[config.mk]
export PLATFORM = ihp-sg13g2
export DESIGN_NAME = order_book_sequencer
export DESIGN_NICKNAME = d
export VERILOG_FILES = /design/src/rtl/order_book_sequencer.sv
export SDC_FILE = /design/constraint.sdc
export NUM_CORES = 1
export LEC_CHECK = 0
export BUFFER_PORTS_ARGS = -buffer_cell sg13g2_buf_2
export CORE_UTILIZATION = 55
export CTS_CLUSTER_DIAMETER = 100
export DETAILED_ROUTE_END_ITERATION = 8
export PLACE_DENSITY = 0.72
export SYNTH_ARGS = -nofsm -noshare
export SYNTH_HDL_FRONTEND = slang
export SYNTH_SLANG_ARGS = --single-unit
[constraint.sdc]
create_clock -name clkIn -period 3.3 [get_ports clkIn]
set_input_delay 0 -clock clkIn [delete_from_list [all_inputs] [get_ports clkIn]]
set_output_delay 0 -clock clkIn [all_outputs]
set_load 0.1 [all_outputs]
[src/rtl/order_book_sequencer.sv]
// Buffers the add and delete/execute streams and issues single-cycle, gap-spaced updates into order_book.
// Define OB_SEQ_DEL_PRIO_EN for strict delete/execute priority; otherwise arbitration is round-robin.

module order_book_sequencer_fifo #(
  parameter int DEPTH = 8,
  parameter int WIDTH = 81
) (
  input  logic             clk,
  input  logic             rst_n,
  input  logic             push,
  input  logic [WIDTH-1:0] din,
  input  logic             pop,
  output logic [WIDTH-1:0] dout,
  output logic             empty,
  output logic             ready
);
  localparam int AW = (DEPTH > 1) ? $clog2(DEPTH) : 1;

  logic [WIDTH-1:0] mem [DEPTH];
  logic [AW:0]      wr_ptr, rd_ptr, wr_next, rd_next;
  logic             do_push, do_pop, full_next;

  assign do_push = push & ready;
  assign do_pop  = pop & ~empty;
  assign wr_next = wr_ptr + (AW+1)'(do_push);
  assign rd_next = rd_ptr + (AW+1)'(do_pop);
  // The extra MSB separates full (MSBs differ) from empty (pointers equal).
  assign full_next = (wr_next[AW] != rd_next[AW]) && (wr_next[AW-1:0] == rd_next[AW-1:0]);
  assign empty     = (wr_ptr == rd_ptr);
  assign dout      = mem[rd_ptr[AW-1:0]];

  always_ff @(posedge clk) begin
    if (!rst_n) begin
      wr_ptr <= '0;
      rd_ptr <= '0;
      ready  <= 1'b1;
    end else begin
      wr_ptr <= wr_next;
      rd_ptr <= rd_next;
      ready  <= ~full_next;
    end
  end

  always_ff @(posedge clk) begin
    if (do_push) mem[wr_ptr[AW-1:0]] <= din;
  end
endmodule

module order_book_sequencer #(
  parameter int FIFO_DEPTH = 8,
  parameter int GAP_CYCLES = 4
) (
  input  logic        clkIn,
  input  logic        rstNIn,
  input  logic        addValidIn,
  output logic        addReadyOut,
  input  logic [15:0] addLocateIn,
  input  logic [31:0] addPriceIn,
  input  logic [31:0] addSharesIn,
  input  logic        addBuySellIn,
  input  logic        delValidIn,
  output logic        delReadyOut,
  input  logic [15:0] delLocateIn,
  input  logic [31:0] delPriceIn,
  input  logic [31:0] delSharesIn,
  input  logic        delBuySellIn,
  output logic        addValidOut,
  output logic        delExecValidOut,
  output logic [15:0] locateOut,
  output logic [31:0] priceOut,
  output logic [31:0] sharesOut,
  output logic        buySellOut,
  output logic [15:0] mapLocateOut,
  output logic [31:0] mapPriceOut,
  output logic [31:0] mapSharesOut,
  output logic        mapBuySellOut,
  output logic        busyOut
);
  localparam int GW = (GAP_CYCLES > 2) ? $clog2(GAP_CYCLES) : 1;
  localparam logic [GW-1:0] GAP_LOAD = (GAP_CYCLES > 2) ? GW'(GAP_CYCLES - 2) : '0;

  typedef enum logic {IDLE, HOLD} state_t;

  state_t      state;
  logic [GW-1:0] gap_cnt;
  logic        last_del;
  logic [80:0] add_data, del_data;
  logic        add_empty, del_empty;
  logic        issue, grant_del;

  assign issue = (state == IDLE) && !(add_empty && del_empty);

`ifdef OB_SEQ_DEL_PRIO_EN
  assign grant_del = ~del_empty;
`else
  // Contested grants go to the stream that did not win last time.
  assign grant_del = ~del_empty & (add_empty | ~last_del);
`endif

  order_book_sequencer_fifo #(.DEPTH(FIFO_DEPTH), .WIDTH(81)) add_fifo (
    .clk   (clkIn),
    .rst_n (rstNIn),
    .push  (addValidIn),
    .din   ({addLocateIn, addPriceIn, addSharesIn, addBuySellIn}),
    .pop   (issue & ~grant_del),
    .dout  (add_data),
    .empty (add_empty),
    .ready (addReadyOut)
  );

  order_book_sequencer_fifo #(.DEPTH(FIFO_DEPTH), .WIDTH(81)) del_fifo (
    .clk   (clkIn),
    .rst_n (rstNIn),
    .push  (delValidIn),
    .din   ({delLocateIn, delPriceIn, delSharesIn, delBuySellIn}),
    .pop   (issue & grant_del),
    .dout  (del_data),
    .empty (del_empty),
    .ready (delReadyOut)
  );

  assign busyOut = (state == HOLD) | ~add_empty | ~del_empty;

  always_ff @(posedge clkIn) begin
    if (!rstNIn) begin
      state           <= IDLE;
      gap_cnt         <= '0;
      last_del        <= 1'b0;
      addValidOut     <= 1'b0;
      delExecValidOut <= 1'b0;
      locateOut       <= '0;
      priceOut        <= '0;
      sharesOut       <= '0;
      buySellOut      <= 1'b0;
      mapLocateOut    <= '0;
      mapPriceOut     <= '0;
      mapSharesOut    <= '0;
      mapBuySellOut   <= 1'b0;
    end else begin
      addValidOut     <= 1'b0;
      delExecValidOut <= 1'b0;
      case (state)
        IDLE: begin
          if (issue) begin
            if (grant_del) begin
              {mapLocateOut, mapPriceOut, mapSharesOut, mapBuySellOut} <= del_data;
              delExecValidOut <= 1'b1;
              last_del        <= 1'b1;
            end else begin
              {locateOut, priceOut, sharesOut, buySellOut} <= add_data;
              addValidOut <= 1'b1;
              last_del    <= 1'b0;
            end
            // HOLD covers GAP_CYCLES-1 edges so the next IDLE issue is GAP_CYCLES later.
            if (GAP_CYCLES > 1) begin
              state   <= HOLD;
              gap_cnt <= GAP_LOAD;
            end
          end
        end
        HOLD: begin
          if (gap_cnt == '0) state <= IDLE;
          else gap_cnt <= gap_cnt - GW'(1);
        end
        default: state <= IDLE;
      endcase
    end
  end
endmodule

==> qor.csv, run 1 <==
metric,value,unit
netlist.area_leader.share,59.99,%
io-pin-count,333,
vias_per_cell,5.752,
clk_latency,0.43,ns
power.internal,44.73,mW
die_h,504.1,um
relSlewSlack,71.47,%
drv_fanout,1,
clock_path_buffers,4,
initial_core_util,55.56,%
taps,0,
cp_slowest_stage_delay,0.38,ns
routed-wl-metal4,2.108,mm
drtIter0Drc,1376,
synth_cell_types,30,
finalSetupTns,0,ns
fin_nets,6870,
cellLeakagePower,5514,nW
slowest_stage,buf_1,
place_ws,0.7928,ns
vdd_drop_max,9.809,mV
dieArea,254100,sq um
drt_pass1_iterations,4,
cp-end-kind,register,
syn_area,121000,sq um
area_delta_synth_final,21.97,%
cts_tree,done,
timing.fmax,396.9,MHz
p_sw_share,22.41,%
cts_buffers,235,
routedWlPerCell,31.42,um
path_cells,buf_1 -> buf_4 -> buf_1 -> buf_1 -> buf_1 -> mux4_1 -> nor2b_1 -> a21oi_1 -> nor2_1 -> a21oi_1 -> nor2_1,
grt_pass1_vias,42950,
drcViolationCount,0,
cts-root-buf,buf_16,
worstSetupPathType,register to register,
gr-total-overflow,0,
pwr-share-clk,27.7,%
grt.total_usage,10.48,%
clock_sinks,1482,
routed_wl,210.8,mm
worstPathMaxFanout,8,
startpoint_type,register,
yosys_warnings,1,
tightest_slew,0.7153,ns
maxCapViolations,0,
drv_slew,0,
vias,38600,
antennaDiodeCount,0,
path_buf_inv,5,
route.metal3.wl,97.19,mm
synth_cells,4524,
rsz0062_at_grt,false,
synthFlopType,dfrbpq_1,
cellPowerDensity,390.6,nW/um^2
core,217800,sq um
grt_antenna_before_repair,4,
switchingPower,12.92,mW
synth_area_per_cell,26.75,sq um
wl_metal2,111.5,mm
post-cts-setup-buffer-count,0,
place.gp.congestion,0.5010,
cts_max_level,5,
grt_max_degree,17,
clk_pin_slew_worst_paths,0.02,ns
setup_viol,0,
crit_arrival,2.82,ns
crit_top_cell,buf_1,
comb_power_share,18.2,%
finalWorstSetupSlack,0.7802,ns
path_delay_family,buffers and inverters,
period_share,76.36,%
synth_top_cell_by_area,dfrbpq_1,
ant_nets,0,
ys_ff_latch,1482,
hp-class,input pin to register,
seq_area_frac_synth,59.99,%
status,"finished, violations left",
synth_commonest_cells,"1482 x dfrbpq_1, 1338 x mux2_1, 328 x buf_1",
finClkSkew,0.01122,ns
ys_top_cells_by_area,"dfrbpq_1 60%, mux2_1 20%, mux4_1 10%",
port_buffers,332,
hpwl,155.4,mm
rows,123,
die_w,504.1,um
power.share.sequential,54.1,%
grt_first_pass_wirelength,321.6,mm
layout_min_cycle_time,2.520,ns
hold_violations,0,
cp.required,3.60,ns
violations,max-fanout violations,
synth_most_common_cell,dfrbpq_1,
drive_gt1_share,9.016,%
## state kept, by name, indices dropped and copies added, names as in the netlist, 2 cells and up
register and count:
add_fifo.mem 648, add_fifo.rd_ptr 4, add_fifo.wr_ptr 4, del_fifo.mem 648, del_fifo.rd_ptr 4, del_fifo.wr_ptr 4, gap_cnt 2, locateOut 16
mapLocateOut 16, mapPriceOut 32, mapSharesOut 32, priceOut 32, sharesOut 32
## power by group through the flow
stage,clock [mW],combinational [mW],sequential (mW)
2_1_floorplan,0,5.91,33.2
3_3_place_gp,0,10.2,31.3
3_5_place_dp,0,10.3,31.4
4_1_cts,16.1,10.6,31.2
5_1_grt,16.7,11.3,31.5
6_report,16.0,10.5,31.2
## cell usage in the layout (no fill, tap or decap), types with 2 or more instances in the layout
master         instances
xnor2_1                9
nor3_1                 2
buf_4                  3
a221oi_1               5
nand2b_1               9
inv_1                  7
o21ai_1                5
buf_1                436
nor2_1               282
nand4_1                7
tiehi               1482
dfrbpq_1            1482
nand2_1               87
or4_1                  2
a22oi_1                2
mux2_1              1338
nand3_1               10
xor2_1                20
nor2b_1               84
and2_1                47
buf_2                359
nor4_1                 3
a21oi_1              289
and3_1                 3
dlygate4sd3_1        165
or3_1                  3
buf_16               241
mux4_1               324
## layer usage
layer	GRT usage (%)	part of all wire, %
Metal4	0.05352	1.0
Metal3	17.80	46
Metal5	0	0.011
Metal2	24.63	53
## per-stage QoR
step	hold WS, ns	instance area (sq um)	total power [mW]	cells	utilization (%)
after CTS	0.07604	147600	57.85	6710	67.76
after floorplan	0.1795	131800	39.13	6005	-
after detailed placement	0.2458	134000	41.74	6302	61.50
after global routing	0.09322	147600	59.52	6710	67.76
after global placement	0.2360	134000	41.50	6302	61.50
final	0.1996	147600	57.65	6710	67.76
## final cells by class
type | instances | area, sq um
flip-flops and latches | 1482 | 72600
fillers | 9172 | 70210
clock inverters | 2 | 18.14
multi-input cells | 2533 | 44100
clock buffers | 241 | 10930
inverters | 7 | 38.10
repair buffers | 963 | 9159
tie cells | 1482 | 10760
## cells by family after synthesis
group	share of synthesized area, %
DFF	59.99
AOI/OAI and AO/OA	2.292
buffers and inverters	3.564
and+or+nand+nor	3.537
muxes	30.26
xor gates and xnor gates	0.3478
other	0.005997
## path summary, 6_finish.rpt
path | from | endpoint | slack, ns | depth (start not counted)
worst max-delay path | del_fifo.rd_ptr[2] | mapSharesOut[28] | 0.78 | 11
worst min-delay path | delPriceIn[29] | del_fifo.mem[6][62] | 0.20 | 3
worst max register to register | del_fifo.rd_ptr[2] | mapSharesOut[28] | 0.78 | 11
worst min register to register | sharesOut[1] | sharesOut[1] | 0.29 | 2
## what timing repair did
item | in CTS | in global routing
hold endpoints to repair | 1306 | 0
hold buffers | 165 | 0
gates resized for setup | 0 | 0
## worst reg2reg max path: cells and delay by family (launching register included)
kind	cells	stage delay, ns
AND/OR/NAND/NOR	3	0.16
multiplexers	1	0.31
buffers and inverters	5	1.49
flip-flops	1	0.28
AO/OA/AOI/OAI	2	0.15
(Power assumes the default switching activity.)
==> inputs of run 2 (changes only) <==
Clock period 3.3 ns to 2.6 ns, I/O delays scaled along.
==> qor.csv, run 2 (same netlist as run 1, synthesis figures left out) <==
metric,value,unit,change
cts-root-buf,buf_16,,
worst-r2r-setup-slack,0.48,ns,-0.30 ns
place.gp.congestion,0.5012,,about the same
taps,0,,unchanged
clk_latency,0.43,ns,about the same
drcViolationCount,0,,unchanged
gr-total-overflow,0,,unchanged
worstSetupPathType,register to register,,
rsz0062_at_grt,false,,
finClkSkew,0.009627,ns,-0.001592 ns
relSlewSlack,75.31,%,+3.8 points
area_delta_synth_final,22.27,%,
post-cts-setup-buffer-count,0,,unchanged
layout_common_cells,"1482 x dfrbpq_1, 1482 x tiehi, 1338 x mux2_1",,
cts_max_level,5,,unchanged
stdcell_count,6739,,+0.43%
tightest_slew,0.6191,ns,-0.09620 ns
drtIter0Drc,1363,,-0.94%
timing.fmax,470.7,MHz,+19%
cts_buffers,235,,unchanged
clock_sinks,1482,,unchanged
cellLeakagePower,5499,nW,-0.27%
vias,38370,,-0.59%
setup_viol,0,,unchanged
cp.required,2.90,ns,-0.70 ns
maxCapViolations,0,,unchanged
finalSetupTns,0,ns,unchanged
grt_first_pass_wirelength,321.4,mm,about the same
violations,max-fanout violations,,
placed_cell_area,134300,sq um,+0.27%
clock_path_buffers,4,,unchanged
core,217800,sq um,unchanged
dp_cells,6331,,+0.46%
r2r_start,del_fifo.rd_ptr[2],,
initial_core_util,55.56,%,unchanged
drv_fanout,1,,unchanged
rr_worst_depth,10,,-1
grt_max_degree,17,,unchanged
grt_antenna_before_repair,2,,-2
die_h,504.1,um,unchanged
grt_pass1_vias,42990,,+0.095%
die_w,504.1,um,unchanged
min_from,addPriceIn[22],,
vdd_drop_max,17.43,mV,+78%
cellPowerDensity,494.6,nW/um^2,+27%
antennaDiodeCount,0,,unchanged
layout_min_cycle_time,2.125,ns,-0.3953 ns
final_util,67.93,%,+0.17 points
hpwl,156.2,mm,+0.53%
cp-end-kind,register,,
hold_slack,0.2010,ns,+0.001418 ns
routedWlPerCell,31.15,um,-0.84%
period_share,81.71,%,+5.4 points
crit_arrival,2.42,ns,-0.40 ns
fin_nets,6899,,+0.42%
status,"finished, violations left",,
dieArea,254100,sq um,unchanged
vias_per_cell,5.694,,-1.0%
grt.total_usage,10.48,%,about the same
timing.rr.end,mapLocateOut[8],,
hold_violations,0,,unchanged
routed_wl,209.9,mm,-0.41%
hp-class,input pin to register,,
holdPathStages,3,,unchanged
rows,123,,unchanged
drt_pass1_iterations,5,,+1
clk_pin_slew_worst_paths,0.02,ns,about the same
ant_nets,0,,unchanged
worstPathMaxFanout,8,,unchanged
fin_area,148000,sq um,+0.25%
holdPathEnd,add_fifo.mem[0][55],,
startpoint_type,register,,
io-pin-count,333,,unchanged
drive_gt1_share,9.363,%,+0.35 points
drv_slew,0,,unchanged
cts_tree,done,,
port_buffers,332,,unchanged
run 2: critical path: stages, from the launching register on:
cell      delay, ns
dfrbpq_1       0.26
buf_2          0.20
buf_2          0.22
buf_1          0.29
buf_1          0.40
mux4_1         0.32
nor2b_1        0.08
a21oi_1        0.07
nor2_1         0.05
a21oi_1        0.07
nor2_1         0.04
run 2: power by group:
group	total, mW	switching [mW]	internal (mW)
sequential	39.6	1.82	37.7
combinational	13.3	7.77	5.56
clock	20.3	6.80	13.5
total	73.2	16.4	56.8
run 2: worst max path at each step:
stage | startpoint | endpoint | slack (ns) | cells past startpoint
after floorplan | add_fifo.rd_ptr[0] | del_fifo.ready | 1.02 | 11
after global placement | del_fifo.rd_ptr[2] | mapLocateOut[8] | 0.49 | 10
after detailed placement | del_fifo.rd_ptr[2] | mapLocateOut[8] | 0.45 | 10
after CTS | del_fifo.rd_ptr[2] | mapLocateOut[2] | 0.45 | 10
after global routing | del_fifo.rd_ptr[2] | mapLocateOut[2] | 0.32 | 10
final | del_fifo.rd_ptr[2] | mapLocateOut[8] | 0.48 | 10
run 2: area by class of cell:
class | instances | area, sq um
clock inverter | 2 | 18.14
sequential | 1482 | 72600
timing repair buffer | 992 | 9522
tie | 1482 | 10760
multi-input combinational | 2533 | 44100
inverter | 7 | 38.10
clock buffer | 241 | 10930
fill | 9177 | 69850
run 2: metrics by stage:
stage	power (mW)	setup slack, ns
finish	73.18	0.4754
detailed placement	53.02	0.4530
floorplan	49.66	1.018
global placement	52.74	0.4851
CTS	73.46	0.4480
global route	75.58	0.3174
run 2: timing repair:
item                                    CTS  global route
endpoints found under the hold margin  1305             0
resized for setup                         0             0
hold buffers                            165             0
run 2: layer usage:
layer | vias up | track usage [%] | wire [um] | share of wire [%]
Metal5 | - | 0 | 14 | 0.0067
Metal4 | 2 | 0.07622 | 1976 | 0.94
Metal1 | 20700 | - | - | -
Metal3 | 232 | 17.86 | 97420 | 46
Metal2 | 17430 | 24.50 | 110500 | 53
==> inputs of run 3 (changes only) <==
Settings changed: CORE_UTILIZATION 55 to 54, PLACE_DENSITY 0.72 to 0.74.
Clock period 2.6 ns to 1.9 ns, I/O delays scaled along.
==> qor.csv, run 3 (same netlist as run 1, synthesis figures left out) <==
metric,value,unit,change
hold_violations,0,,unchanged
cp-end-kind,register,,
finClkSkew,0.01129,ns,+0.001667 ns
cts-root-buf,buf_16,,
ant_nets,0,,unchanged
path_buf_inv,4,,unchanged
initial_core_util,54.61,%,-0.95 points
clk_latency,0.43,ns,about the same
drive_gt1_share,11.05,%,+1.7 points
timing.fmax,562.3,MHz,+19%
cts_buffers,236,,+0.43%
route.metal3.wl,97.03,mm,-0.40%
fin_nets,6935,,+0.52%
crit_top_cell,buf_1,,
hpwl,156.7,mm,+0.31%
io-pin-count,333,,unchanged
tightest_slew,0.4488,ns,-0.1703 ns
vias_per_cell,5.700,,+0.11%
status,"finished, violations left",,
vias,38630,,+0.67%
routed-wl-metal4,1.190,mm,-40%
drv_fanout,1,,unchanged
period_share,93.60,%,+12 points
holdPathStages,3,,unchanged
finalSetupTns,0,ns,unchanged
drtIter0Drc,1473,,+8.1%
grt_antenna_before_repair,0,,-2
cp_slowest_stage_delay,0.23,ns,-0.17 ns
die_h,508.4,um,+0.86%
core,221600,sq um,+1.7%
violations,max-fanout violations,,
rr_worst_depth,8,,-2
finalPower,100.8,mW,+38%
r2r_start,add_fifo.wr_ptr[0],,
routedWlPerCell,31.42,um,+0.87%
layout_min_cycle_time,1.778,ns,-0.3461 ns
antennaDiodeCount,0,,unchanged
routed_wl,213.0,mm,+1.4%
dieArea,258500,sq um,+1.7%
min_from,addPriceIn[28],,
taps,0,,unchanged
area_delta_synth_final,23.21,%,
clock_sinks,1482,,unchanged
slowest_stage,and3_1,,
drv_slew,0,,unchanged
cp.required,2.20,ns,-0.70 ns
hp-class,input pin to register,,
worstSetupPathType,register to register,,
cts_tree,done,,
rsz0062_at_grt,false,,
timing.rr.end,add_fifo.mem[3][18],,
grt_max_degree,17,,unchanged
cellPowerDensity,675.8,nW/um^2,+37%
setup_viol,0,,unchanged
cts_max_level,5,,unchanged
wl_metal2,114.7,mm,+3.8%
rows,124,,+0.81%
startpoint_type,register,,
holdPathEnd,add_fifo.mem[4][61],,
clk_pin_slew_worst_paths,0.03,ns,about the same
port_buffers,332,,unchanged
worstPathMaxFanout,8,,unchanged
path_delay_family,buffers and inverters,,
worst-r2r-setup-slack,0.12,ns,-0.35 ns
grt.total_usage,10.48,%,about the same
gr-total-overflow,0,,unchanged
die_w,508.4,um,+0.86%
cellLeakagePower,5712,nW,+3.9%
grt_pass1_vias,43180,,+0.44%
layout_common_cells,"1482 x dfrbpq_1, 1482 x tiehi, 1338 x mux2_1",,
relSlewSlack,82.10,%,+6.8 points
path_cells,buf_1 -> and3_1 -> nand2_1 -> nor2_1 -> buf_8 -> buf_1 -> buf_2 -> mux2_1,,
drcViolationCount,0,,unchanged
maxCapViolations,0,,unchanged
place.gp.congestion,0.4912,,-2.0%
crit_arrival,2.08,ns,-0.34 ns
clock_path_buffers,4,,unchanged
vdd_drop_max,13.19,mV,-24%
grt_first_pass_wirelength,324.9,mm,+1.1%
drt_pass1_iterations,5,,unchanged
nFillCells,9274,,+1.1%
[run 3: cell count changes in the layout (fill, tap and decap cells not counted)]
cell and delta:
buf_2 +66, nor2_2 +1, buf_1 -80, inv_4 -1, buf_8 +34, buf_4 +16
nor2_1 -1, buf_16 +2, inv_1 +1
[run 3: final cells by class]
class	count	area [sq um]	share of cell area, %
flip-flops and latches	1482	72600	48.69
multi-input cells	2533	44100	29.58
clock buffers	244	11020	7.394
tie cells	1482	10760	7.214
repair buffers	1027	10570	7.091
inverters	7	38.10	0.02555
clock inverters	2	12.70	0.008518
[run 3: where the power goes]
group / switching, mW / internal [mW]
logic: 10.8 / 7.89
clock network: 9.34 / 18.6
registers: 2.49 / 51.7
total: 22.6 / 78.1
[run 3: through the flow]
step	cell area, sq um	cells	hold slack (ns)	util (%)	setup WS (ns)
floorplan	131800	6005	0.1795	-	0.3179
global placement	135300	6363	0.2552	61.06	0.1382
detailed placement	135300	6363	0.2490	61.06	0.07262
CTS	149100	6775	0.07257	67.27	0.04077
global route	149100	6777	0.08832	67.28	0.003401
finish	149100	6777	0.1991	67.28	0.1215
[run 3: how the worst max path moves through the flow]
stage                           to          startpoint  cells past startpoint  slack (ns)
6_report       add_fifo.mem[3][18]  add_fifo.wr_ptr[0]                      8        0.12
3_5_place_dp          priceOut[22]  del_fifo.rd_ptr[2]                      7        0.07
4_1_cts                    busyOut  add_fifo.wr_ptr[2]                      6        0.04
5_1_grt              sharesOut[11]  del_fifo.rd_ptr[2]                     11       0.003
3_3_place_gp      mapSharesOut[29]  del_fifo.rd_ptr[1]                     10        0.14
2_1_floorplan       del_fifo.ready  add_fifo.rd_ptr[0]                     11        0.32
[run 3: worst register-to-register path, stage by stage, from the launching register on]
cell      delay (ns)
dfrbpq_1        0.20
buf_1           0.18
and3_1          0.23
nand2_1         0.10
nor2_1          0.23
buf_8           0.17
buf_1           0.15
buf_2           0.20
mux2_1          0.20
[run 3: timing repair]
item,in CTS,in global routing
hold buffers,165,0
setup buffers,1,2
gates resized for setup,1,2
endpoints found under the setup margin,1,12
hold endpoints to repair,1308,0
pin swaps,1,2
[run 3: per-layer routing]
metal   GRT usage [%]  vias up  share of wire [%]
Metal5              0        -                  0
Metal3          17.55      205                 46
Metal4        0.01119        0               0.56
Metal1              -    20770                  -
Metal2          24.94    17650                 54
